**config.mk**
```make
export PLATFORM = asap7
export DESIGN_NAME = alu_exec_stage
export DESIGN_NICKNAME = d
export VERILOG_FILES = /design/src/rtl/cpu_pkg.sv /design/src/rtl/cpu_regfile.sv /design/src/rtl/alu_exec_stage.sv
export SDC_FILE = /design/constraint.sdc
export NUM_CORES = 1
export LEC_CHECK = 0
export BUFFER_PORTS_ARGS = -buffer_cell BUFx2_ASAP7_75t_R
export CORE_MARGIN = 1
export CORE_UTILIZATION = 55
export CORNER = WC
export DETAILED_ROUTE_END_ITERATION = 12
export PLACE_DENSITY = 0.82
export SETUP_SLACK_MARGIN = 30.0
export SKIP_CTS_REPAIR_TIMING = 1
export SLEW_MARGIN = 20
export SYNTH_ARGS = -nofsm -noshare
export SYNTH_HDL_FRONTEND = slang
export SYNTH_SLANG_ARGS = --single-unit
```
**constraint.sdc**
```tcl
# times in ps, capacitances in fF
create_clock -name clk -period 635 [get_ports clk]
set_clock_uncertainty 5 [all_clocks]
set_input_delay 95.25 -clock clk [delete_from_list [all_inputs] [get_ports clk]]
set_output_delay 95.25 -clock clk [all_outputs]
set_load 0.5 [all_outputs]
```
**src/rtl/cpu_pkg.sv**
```systemverilog
// Shared constants for the execute stage: default widths, opcode encoding
// and the stage FSM state type.
package cpu_pkg;

  localparam int unsigned DATA_W_DEF = 4;
  localparam int unsigned NREGS_DEF  = 4;
  localparam int unsigned OC_W_DEF   = 3;

  // ALU opcode encoding (3-bit, matches the external ALU)
  localparam logic [2:0] OC_ADD = 3'd0;
  localparam logic [2:0] OC_SUB = 3'd1;
  localparam logic [2:0] OC_MUL = 3'd2;
  localparam logic [2:0] OC_DIV = 3'd3;
  localparam logic [2:0] OC_NOT = 3'd4;
  localparam logic [2:0] OC_XOR = 3'd5;
  localparam logic [2:0] OC_OR  = 3'd6;
  localparam logic [2:0] OC_AND = 3'd7;

  typedef enum logic [1:0] {
    ST_IDLE = 2'd0,
    ST_EXEC = 2'd1,
    ST_DONE = 2'd2
  } state_e;

endpackage

```
**src/rtl/cpu_regfile.sv**
```systemverilog
// Register file: NREGS x DATA_W, two asynchronous read ports, one synchronous
// write port, synchronous active-high clear.
//   clk, rst           clock / synchronous reset (clears every entry)
//   raddr_a_i/rdata_a_o read port A
//   raddr_b_i/rdata_b_o read port B
//   we_i, waddr_i, wdata_i  write port
// Indices at or beyond NREGS read as zero and drop writes.
module cpu_regfile #(
  parameter int unsigned DATA_W = 4,
  parameter int unsigned NREGS  = 4,
  parameter int unsigned IDX_W  = $clog2(NREGS)
) (
  input  logic              clk,
  input  logic              rst,
  input  logic [IDX_W-1:0]  raddr_a_i,
  output logic [DATA_W-1:0] rdata_a_o,
  input  logic [IDX_W-1:0]  raddr_b_i,
  output logic [DATA_W-1:0] rdata_b_o,
  input  logic              we_i,
  input  logic [IDX_W-1:0]  waddr_i,
  input  logic [DATA_W-1:0] wdata_i
);

  logic [DATA_W-1:0] mem_q [NREGS];

  // Asynchronous reads with out-of-range guard
  always_comb begin
    rdata_a_o = '0;
    rdata_b_o = '0;
    if (32'(raddr_a_i) < NREGS) rdata_a_o = mem_q[raddr_a_i];
    if (32'(raddr_b_i) < NREGS) rdata_b_o = mem_q[raddr_b_i];
  end

  // Synchronous write / clear
  always_ff @(posedge clk) begin
    if (rst) begin
      for (int unsigned i = 0; i < NREGS; i++) begin
        mem_q[i] <= '0;
      end
    end else if (we_i && (32'(waddr_i) < NREGS)) begin
      mem_q[waddr_i] <= wdata_i;
    end
  end

endmodule

```
**src/rtl/alu_exec_stage.sv**
```systemverilog
// Execute stage around an external combinational ALU. Accepts a register-form
// instruction over valid/ready, snapshots operands from the internal register
// file, drives the ALU for one cycle, writes the result back to rd and
// presents result/flags downstream over valid/ready.
//   clk, rst                 clock / synchronous active-high reset
//   in_valid/in_ready        instruction handshake (in_oc, in_rd, in_rs1, in_rs2)
//   ld_en/ld_addr/ld_data    external register load, honoured in IDLE only
//   alu_oc/alu_a/alu_b       registered drive to the ALU; alu_f its result
//   out_valid/out_ready      result handshake (out_result, out_rd, flag_z, flag_dz)
module alu_exec_stage
  import cpu_pkg::*;
#(
  parameter int unsigned DATA_W = DATA_W_DEF,
  parameter int unsigned NREGS  = NREGS_DEF,
  parameter int unsigned OC_W   = OC_W_DEF
) (
  input  logic                      clk,
  input  logic                      rst,
  input  logic                      in_valid,
  output logic                      in_ready,
  input  logic [OC_W-1:0]           in_oc,
  input  logic [$clog2(NREGS)-1:0]  in_rd,
  input  logic [$clog2(NREGS)-1:0]  in_rs1,
  input  logic [$clog2(NREGS)-1:0]  in_rs2,
  input  logic                      ld_en,
  input  logic [$clog2(NREGS)-1:0]  ld_addr,
  input  logic [DATA_W-1:0]         ld_data,
  output logic [OC_W-1:0]           alu_oc,
  output logic [DATA_W-1:0]         alu_a,
  output logic [DATA_W-1:0]         alu_b,
  input  logic [DATA_W-1:0]         alu_f,
  output logic                      out_valid,
  input  logic                      out_ready,
  output logic [DATA_W-1:0]         out_result,
  output logic [$clog2(NREGS)-1:0]  out_rd,
  output logic                      flag_z,
  output logic                      flag_dz
);

  localparam int unsigned IDX_W = $clog2(NREGS);

  state_e            state_q, state_d;
  logic [OC_W-1:0]   oc_q, oc_d;
  logic [IDX_W-1:0]  rd_q, rd_d;
  logic [DATA_W-1:0] a_q, a_d;
  logic [DATA_W-1:0] b_q, b_d;
  logic              out_valid_q, out_valid_d;
  logic [DATA_W-1:0] out_result_q, out_result_d;
  logic [IDX_W-1:0]  out_rd_q, out_rd_d;
  logic              flag_z_q, flag_z_d;
  logic              flag_dz_q, flag_dz_d;

  logic [DATA_W-1:0] rf_rdata_a, rf_rdata_b;
  logic              rf_we;
  logic [IDX_W-1:0]  rf_waddr;
  logic [DATA_W-1:0] rf_wdata;

  cpu_regfile #(
    .DATA_W (DATA_W),
    .NREGS  (NREGS),
    .IDX_W  (IDX_W)
  ) u_regfile (
    .clk       (clk),
    .rst       (rst),
    .raddr_a_i (in_rs1),
    .rdata_a_o (rf_rdata_a),
    .raddr_b_i (in_rs2),
    .rdata_b_o (rf_rdata_b),
    .we_i      (rf_we),
    .waddr_i   (rf_waddr),
    .wdata_i   (rf_wdata)
  );

  assign in_ready = (state_q == ST_IDLE) && !rst;

  // Write-port mux: ALU writeback in EXEC, external load only while IDLE
  always_comb begin
    rf_we    = 1'b0;
    rf_waddr = ld_addr;
    rf_wdata = ld_data;
    if (state_q == ST_EXEC) begin
      rf_we    = 1'b1;
      rf_waddr = rd_q;
      rf_wdata = alu_f;
    end else if ((state_q == ST_IDLE) && ld_en) begin
      rf_we    = 1'b1;
    end
  end

  // Next-state and latch updates
  always_comb begin
    state_d      = state_q;
    oc_d         = oc_q;
    rd_d         = rd_q;
    a_d          = a_q;
    b_d          = b_q;
    out_valid_d  = out_valid_q;
    out_result_d = out_result_q;
    out_rd_d     = out_rd_q;
    flag_z_d     = flag_z_q;
    flag_dz_d    = flag_dz_q;
    case (state_q)
      ST_IDLE: begin
        if (in_valid && in_ready) begin
          // Operand snapshot uses pre-load register values
          oc_d    = in_oc;
          rd_d    = in_rd;
          a_d     = rf_rdata_a;
          b_d     = rf_rdata_b;
          state_d = ST_EXEC;
        end
      end
      ST_EXEC: begin
        out_result_d = alu_f;
        out_rd_d     = rd_q;
        flag_z_d     = (alu_f == '0);
        flag_dz_d    = (oc_q == OC_W'(OC_DIV)) && (b_q == '0);
        out_valid_d  = 1'b1;
        state_d      = ST_DONE;
      end
      ST_DONE: begin
        if (out_ready) begin
          out_valid_d = 1'b0;
          state_d     = ST_IDLE;
        end
      end
      default: state_d = ST_IDLE;
    endcase
  end

  always_ff @(posedge clk) begin
    if (rst) begin
      state_q      <= ST_IDLE;
      oc_q         <= '0;
      rd_q         <= '0;
      a_q          <= '0;
      b_q          <= '0;
      out_valid_q  <= 1'b0;
      out_result_q <= '0;
      out_rd_q     <= '0;
      flag_z_q     <= 1'b0;
      flag_dz_q    <= 1'b0;
    end else begin
      state_q      <= state_d;
      oc_q         <= oc_d;
      rd_q         <= rd_d;
      a_q          <= a_d;
      b_q          <= b_d;
      out_valid_q  <= out_valid_d;
      out_result_q <= out_result_d;
      out_rd_q     <= out_rd_d;
      flag_z_q     <= flag_z_d;
      flag_dz_q    <= flag_dz_d;
    end
  end

  assign alu_oc     = oc_q;
  assign alu_a      = a_q;
  assign alu_b      = b_q;
  assign out_valid  = out_valid_q;
  assign out_result = out_result_q;
  assign out_rd     = out_rd_q;
  assign flag_z     = flag_z_q;
  assign flag_dz    = flag_dz_q;

endmodule
```
==> results.toml, run 1 <==
[critical_path]
end_kind = "primary output"
critPathKind = "flop to primary output"
critical_path_arrival_ps = 379
start_kind = "flop"
r2r_start = "state_q[0]$_SDFFE_PP0P_"
startpoint = "state_q[1]$_SDFFE_PP0P_"
critPathRequiredTime_ps = 535
worstPathMaxFanout = 15

[logic_synthesis]
yosysTopAreaCellShare_pct = 36.93
async_reset_ff_share_pct = 0
ys_types = 26
synth.top_cells.by_count = "DFFHQNx1, INVx1, OA211x2, NAND2x1, AO21x1"
synthesis.area_sq_um = 31.58
synth_nets = 284
synth-seq-cells = 40
synth_comb_area_leader = "compound AO/OA/AOI/OAI gates"
synth_compound_area_share_pct = 28.02
ys_warn_count = 1
synth_xor_area_share_pct = 0
ys.flop_type = "DFFHQNx1"
syn_inst = 260
synth_top_cell_by_area = "DFFHQNx1"
synthAdderAreaFrac_pct = 0
synth_area_leaders = "DFFHQNx1, OA211x2, NAND2x1"
syn_avg_cell_area_sq_um = 0.1215
synth.most_common_cell = "DFFHQNx1"
synthSimpleGateAreaFrac_pct = 20.73
yosysSeqAreaShare_pct = 36.93

[sta]
fin_crit_sh_pct = 75.54
setup_viol = 0
finalHoldViolCount = 0
rsz0062_at_grt = "no"
final.setup.tns_ps = 0
min_period_ps = 479.7
clock.fmax_ghz = 2.085
finalMaxSlewViolations = 0
slew_headroom_pct = 46.70
tightest_slew_ps = 170.6

[drt]
drt-initial-drc-count = 43
ant_nets = 0
wl_m4_um = 51
wl_m3_um = 272
wl_per_cell_um = 1.653
viasPerCell = 6.659
m2_length_um = 210
firstDrtPassIters = 3
post-route-drc-count = 0
vias = 2244
routed_wl_um = 557

[clock_tree]
htreeDepth = 2
tritoncts = "built"
cts_num_sinks = 40
worstSkewPairLatency_ps = 81
root_buffer = "BUFx2"
cts_buffer_depth = 2
cts_buffers = 5
clk_pin_slew_ps = 57

[floorplan]
io_pins = 45
die_area_sq_um = 91.72
initial_core_util_pct = 57.71
die_h_um = 9.577
row_count = 27
die_w_um = 9.577
core_area_sq_um = 54.72

[final_layout]
syn2layout_area_growth_pct = 10.57
nets = 306
stdcell_count = 337
seqCellArea_sq_um = 11.66
finalInstanceArea_sq_um = 34.92
drive_above_1_share_pct = 37.46
multiInputGateArea_sq_um = 15.40
diodes = 0
fillers = 312

[global_route]
grt_pass1_wl_um = 903
grt_max_degree = 28
grt_pass1_vias = 2089
track_usage_pct = 7.706
grt_overflow = 0

[hold_path]
holdCritPathClass = "input pin to flop"
min_from = "out_ready"

[run_status]
status = "finished, final reports clean"

[job]
maxCapViolCount = 0

[pwr]
vdd_drop_max_uv = 1120
power_density_mw_per_mm2 = 3889
p_leak_nw = 417.5
power_w = 0.0001358

[placed_design]
place_hpwl_um = 444.1
dpl_cell_area_sq_um = 33.84
io_buffers = 44
dp.cells = 329
finalWeightedCongestion = 0.5411
## sequential cells by signal (all words and copies together), names as in the netlist
signal	flops
u_regfile.mem_q	16
alu_a	4
alu_b	4
out_result	4
alu_oc	3
out_rd	2
rd_q	2
state_q	2
flag_dz	1
flag_z	1
out_valid	1
## per-layer routing
| metal | GRT usage [%] | part of all wire, % | vias to the layer above |
|---|---|---|---|
| M1 | - | - | 921 |
| M2 | 16.11 | 38 | 1191 |
| M3 | 15.34 | 49 | 109 |
| M4 | 3.376 | 9.2 | 23 |
| M5 | 2.811 | 4.1 | 0 |
| M6 | 0 | 0 | 0 |
| M7 | 0 | 0 | - |
## report_power, final
part	switching, W	internal [W]
sequential	0.00000264	0.0000634
combinational	0.0000126	0.0000129
clock	0.0000195	0.0000244
total	0.0000347	0.000101
## metrics by stage
stage / worst slack [ps] / hold WS [ps] / util, %
3_3_place_gp: 155.5 / 83.42 / 61.84
5_1_grt: 142.9 / 31.20 / 63.82
4_1_cts: 157.6 / 36.02 / 63.82
6_report: 155.3 / 38.13 / 63.82
3_5_place_dp: 153.2 / 83.54 / 61.84
2_1_floorplan: 245.9 / 77.91 / -
## final cells by class
type | instances | share of cell area [%]
multi-input combinational | 148 | 44.09
clock inverter | 1 | 0.2088
tap | 54 | 4.509
inverter | 42 | 5.511
clock buffer | 7 | 2.881
timing repair buffer | 45 | 9.395
sequential | 40 | 33.40
## cells by family (layout without fill, tap and decap cells)
| kind of cell | after synthesis | after routing |
|---|---|---|
| AND/OR/NAND/NOR | 70 | 70 |
| buffers and inverters | 72 | 95 |
| AO/OA/AOI/OAI | 78 | 78 |
| flip-flops | 40 | 40 |
## final timing paths
| path | endpoint | slack (ps) | cells past startpoint |
|---|---|---|---|
| max | in_ready | 155 | 2 |
| min | state_q[1]$_SDFFE_PP0P_ | 38 | 3 |
| max reg2reg | u_regfile.mem_q[2][0]$_SDFFCE_PN0P_ | 174 | 5 |
| min reg2reg | out_rd[1]$_SDFFE_PP0P_ | 83 | 1 |
## placed cells by master, fill, tap and decap left out, types with 4 or more instances in the layout
cell type / n
INVx1: 39
INVx3: 4
AND3x1: 10
OR3x1: 13
NOR3x1: 4
AO22x1: 5
BUFx2: 50
AO21x1: 23
OA211x2: 34
NAND2x1: 26
DFFHQNx1: 40
AND2x2: 9
## worst max-delay path, cell delays in order (launching register included)
cell	delay (ps)
DFFHQNx1	158
AND3x1	95
BUFx2	45
Note: power is estimated with default switching activity, not from simulation.
==> run 2: changes to the inputs <==
CORE_UTILIZATION = 51   (was 55)
PLACE_DENSITY = 0.8   (was 0.82)
clock period = 390 ps   (was 635 ps; I/O delays follow)
==> results.toml, run 2 (synthesized netlist as in run 1, its figures left out) <==
[hold_path]
holdCritPathClass = "input pin to flop"
min_from = "in_oc[0]"
whs_path_depth = 2
hold_path_end = "alu_oc[0]$_SDFFE_PP0P_"

[floorplan]
io_pins = 45
core_area_sq_um = 59.19
die_area_sq_um = 97.40
initial_core_util_pct = 53.35
row_count = 28
die_w_um = 9.869
die_h_um = 9.869

[critical_path]
end_kind = "flop"
r2r_start = "state_q[0]$_SDFFE_PP0P_"
critPathKind = "flop to flop"
r2r_slack_ps = 7
critical_path_arrival_ps = 437
start_kind = "flop"
startpoint = "state_q[0]$_SDFFE_PP0P_"
rr_worst_depth = 6
critPathRequiredTime_ps = 444
worstPathMaxFanout = 8
r2r-end = "u_regfile.mem_q[2][0]$_SDFFCE_PN0P_"

[drt]
routed_wl_um = 608
post-route-drc-count = 0
vias = 2405
wl_m4_um = 62
ant_nets = 0
firstDrtPassIters = 4
viasPerCell = 6.607
wl_m3_um = 286
m2_length_um = 235
drt-initial-drc-count = 64
wl_per_cell_um = 1.670

[final_layout]
syn2layout_area_growth_pct = 19.85
diodes = 0
regMostFlops = "u_regfile.mem_q"
mostFrequentLayoutCells = "BUFx2, INVx1, DFFHQNx1"
final_util_pct = 63.94
nets = 331
drive_above_1_share_pct = 45.45
largest_reg_flops = 16
layout_commonest_cell = "BUFx2"

[sta]
fin_crit_sh_pct = 98.12
setup_viol = 0
finalMaxSlewViolations = 0
finalHoldViolCount = 0
rsz0062_at_grt = "yes"
min_period_ps = 382.7
slew_headroom_pct = 67.85
whs_ps = 9.257
tightest_slew_ps = 102.9
clock.fmax_ghz = 2.613

[run_status]
status = "finished, final reports clean"

[global_route]
grt_pass1_wl_um = 937
grt_overflow = 0
track_usage_pct = 7.358
grt_pass1_vias = 2147
grt_max_degree = 17

[placed_design]
place_hpwl_um = 462.6
io_buffers = 44
finalWeightedCongestion = 0.5475

[pwr]
power_density_mw_per_mm2 = 6429
p_leak_nw = 473.4
vdd_drop_max_uv = 1991

[clock_tree]
clk_pin_slew_ps = 61
cts_num_sinks = 40
cts_buffers = 5
cts_buffer_depth = 2
root_buffer = "BUFx2"
tritoncts = "built"
htreeDepth = 2
worstSkewPairLatency_ps = 83

[job]
maxCapViolCount = 0
run 2: cell count changes in the layout (fill, tap and decap cells not counted), sizes merged:
cell,delta
BUF,+26
INV,-1
run 2: layout make-up:
cell class | instances | area [sq um]
Clock buffer | 8 | 1.356
Fill cell | 297 | 21.35
Inverter | 42 | 1.925
Multi-Input combinational cell | 148 | 15.86
Sequential cell | 40 | 11.68
Tap cell | 56 | 1.633
Timing Repair Buffer | 70 | 5.395
run 2: power breakdown:
| group | total [W] | switching, W | internal [W] | leakage [nW] |
|---|---|---|---|---|
| Sequential | 0.000107 | 0.00000377 | 0.000103 | 106 |
| Combinational | 0.0000497 | 0.0000231 | 0.0000262 | 341 |
| Clock | 0.0000864 | 0.0000323 | 0.0000541 | 26.4 |
| Total | 0.000243 | 0.0000592 | 0.000184 | 473 |
run 2: worst max path at each step:
| stage | endpoint | slack (ps) | cells past startpoint |
|---|---|---|---|
| 3_5_place_dp | u_regfile.mem_q[1][0]$_SDFFCE_PN0P_ | -0.9 | 5 |
| 3_3_place_gp | u_regfile.mem_q[2][0]$_SDFFCE_PN0P_ | 7 | 5 |
| 6_report | u_regfile.mem_q[2][0]$_SDFFCE_PN0P_ | 7 | 6 |
| 4_1_cts | in_ready | -40 | 3 |
| 5_1_grt | u_regfile.mem_q[2][2]$_SDFFCE_PN0P_ | -4 | 6 |
| 2_1_floorplan | u_regfile.mem_q[2][0]$_SDFFCE_PN0P_ | 7 | 5 |
run 2: critical path: stages (launching register included):
cell	delay, ps
DFFHQNx1	115
INVx3	35
BUFx3	34
NAND2x1	17
AO21x1	45
OR4x1	82
OAI21x1	25
run 2: per-stage QoR:
| step | worst slack [ps] | area [sq um] | instances | power, W | setup TNS [ps] |
|---|---|---|---|---|---|
| final | 7.334 | 37.85 | 364 | 0.0002433 | 0 |
| after CTS | -39.58 | 35.76 | 346 | 0.0002376 | -138.2 |
| after global routing | -4.283 | 37.85 | 364 | 0.0002491 | -8.676 |
| after floorplan | 6.814 | 31.61 | 260 | 0.0001478 | 0 |
| after detailed placement | -0.9015 | 34.41 | 338 | 0.0001545 | -1.160 |
| after global placement | 7.398 | 34.41 | 338 | 0.0001541 | 0 |
run 2: routing by layer:
metal  global-route usage [%]  share of wire, %  vias to the layer above
M1                          -                 -                      971
M2                      15.94                39                     1267
M3                      13.67                47                      141
M4                      3.555                10                       26
M5                      2.972               3.6                        0
M6                          0                 0                        0
M7                          0                 0                        -
==> run 3: changes to the inputs <==
--- a/config.mk
+++ b/config.mk
@@ -7,8 +7,8 @@
 export LEC_CHECK = 0
-export BUFFER_PORTS_ARGS = -buffer_cell BUFx2_ASAP7_75t_R
 export CORE_MARGIN = 1
-export CORE_UTILIZATION = 51
+export CORE_UTILIZATION = 55
 export CORNER = WC
 export DETAILED_ROUTE_END_ITERATION = 12
-export PLACE_DENSITY = 0.8
+export DONT_BUFFER_PORTS = 1
+export PLACE_DENSITY = 0.78
 export SETUP_SLACK_MARGIN = 30.0
==> constraint.sdc (replaced) <==
# times in ps, capacitances in fF
create_clock -name clk -period 390 [get_ports clk]
set_clock_uncertainty 5 [all_clocks]
set_input_delay 78 -clock clk [delete_from_list [all_inputs] [get_ports clk]]
set_output_delay 78 -clock clk [all_outputs]
set_load 0.5 [all_outputs]
==> results.toml, run 3 (synthesized netlist as in run 1, its figures left out) <==
[run_status]
status = "finished, final reports clean"

[final_layout]
largest_reg_flops = 16
drive_above_1_share_pct = 34.75
nets = 282
diodes = 0
fillers = 288
multiInputGateArea_sq_um = 15.73
final_util_pct = 61.47
syn2layout_area_growth_pct = 6.511
regMostFlops = "u_regfile.mem_q"
seqCellArea_sq_um = 11.68
mostFrequentLayoutCells = "INVx1, DFFHQNx1, OA211x2"

[drt]
viasPerCell = 7.214
wl_per_cell_um = 1.904
routed_wl_um = 596
wl_m3_um = 281
ant_nets = 0
m2_length_um = 213
vias = 2258
drt-initial-drc-count = 46
firstDrtPassIters = 4
wl_m4_um = 70
post-route-drc-count = 0

[floorplan]
die_w_um = 9.577
die_area_sq_um = 91.72
row_count = 27
initial_core_util_pct = 57.71
io_pins = 45
core_area_sq_um = 54.72
die_h_um = 9.577

[sta]
worst_slack_ps = 12.07
clock.fmax_ghz = 2.646
rsz0062_at_grt = "yes"
finalHoldViolCount = 0
finalMaxSlewViolations = 0
fin_crit_sh_pct = 96.91
slew_headroom_pct = 69.12
tightest_slew_ps = 98.82
min_period_ps = 377.9
setup_viol = 0

[critical_path]
r2r_slack_ps = 12
end_kind = "flop"
critPathBufInv = 2
start_kind = "flop"
critical_path_arrival_ps = 430
worstPathMaxFanout = 4
critPathRequiredTime_ps = 442
cp_top_family = "compound AO/OA/AOI/OAI gates"
slowest_delay_ps = 89
critPathKind = "flop to flop"
path_cells = "BUFx3 -> BUFx6f -> NOR2x2 -> AO21x1 -> OA211x2 -> OR3x1 -> OAI21x1"
critPathSlowestCell = "DFFHQNx1"

[pwr]
power_density_mw_per_mm2 = 6170
p_leak_nw = 393.5
vdd_drop_max_uv = 1534

[global_route]
grt_overflow = 0
grt_pass1_vias = 1951
grt_pass1_wl_um = 905
grt_max_degree = 21
track_usage_pct = 7.924

[clock_tree]
cts_buffers = 5
worstSkewPairLatency_ps = 81
htreeDepth = 2
cts_buffer_depth = 2
cts_num_sinks = 40
root_buffer = "BUFx2"
tritoncts = "built"
clk_pin_slew_ps = 59

[placed_design]
place_hpwl_um = 448
pre_cts_ws_ps = 8.394
finalWeightedCongestion = 0.5541
io_buffers = 0

[hold_path]
holdCritPathClass = "input pin to flop"

[job]
maxCapViolCount = 0
-- run 3: cell types whose count changed in the layout (fill, tap and decap cells not counted), moves of 2 or more --
cell,before,now
BUFx10,0,2
AO22x2,3,0
BUFx2,63,18
BUFx3,10,5
AO22x1,2,5
BUFx24,2,0
-- run 3: stage by stage --
step                      instance area (sq um)  total power, W  TNS, ps  hold slack [ps]  cells
after floorplan                           31.61       0.0001478        0            77.91    260
after global placement                    31.14       0.0001448        0            66.21    292
after detailed placement                  31.14       0.0001452        0            66.45    292
after CTS                                 32.03       0.0002029   -33.25           -30.21    300
after global routing                      33.64       0.0002125        0          0.04242    313
final                                     33.64       0.0002075        0            5.494    313
-- run 3: worst paths after layout --
kind	start	end	cells past startpoint
worst max-delay path	state_q[0]$_SDFFE_PP0P_	u_regfile.mem_q[2][2]$_SDFFCE_PN0P_	7
worst min-delay path	in_oc[0]	alu_oc[0]$_SDFFE_PP0P_	1
worst max register to register	state_q[0]$_SDFFE_PP0P_	u_regfile.mem_q[2][2]$_SDFFCE_PN0P_	7
worst min register to register	out_rd[1]$_SDFFE_PP0P_	out_rd[1]$_SDFFE_PP0P_	1
-- run 3: cell type report --
cell class / instances / share of cell area, %
repair buffers: 21 / 5.418
well taps: 54 / 4.681
clock buffers: 8 / 2.644
flip-flops and latches: 40 / 34.72
inverters: 42 / 5.765
multi-input cells: 148 / 46.77
-- run 3: metal layers --
layer / GRT usage [%] / part of all wire [%] / vias to the layer above
M1: - / - / 873
M6: 0 / 0 / 0
M4: 4.015 / 12 / 29
M2: 16.70 / 36 / 1207
M5: 3.192 / 5.2 / 0
M7: 0 / 0 / -
M3: 15.02 / 47 / 149
-- run 3: worst reg2reg max path: stages (launching register included) --
cell and delay, ps:
DFFHQNx1 89, BUFx3 40, BUFx6f 29, NOR2x2 15, AO21x1 42, OA211x2 66
OR3x1 54, OAI21x1 16
-- run 3: report_power, final --
| group | switching [W] | total (W) | leakage (nW) | internal, W |
|---|---|---|---|---|
| sequential | 0.00000371 | 0.000107 | 106 | 0.000103 |
| clock | 0.0000304 | 0.0000611 | 15.1 | 0.0000307 |
| combinational | 0.0000189 | 0.0000393 | 272 | 0.0000201 |
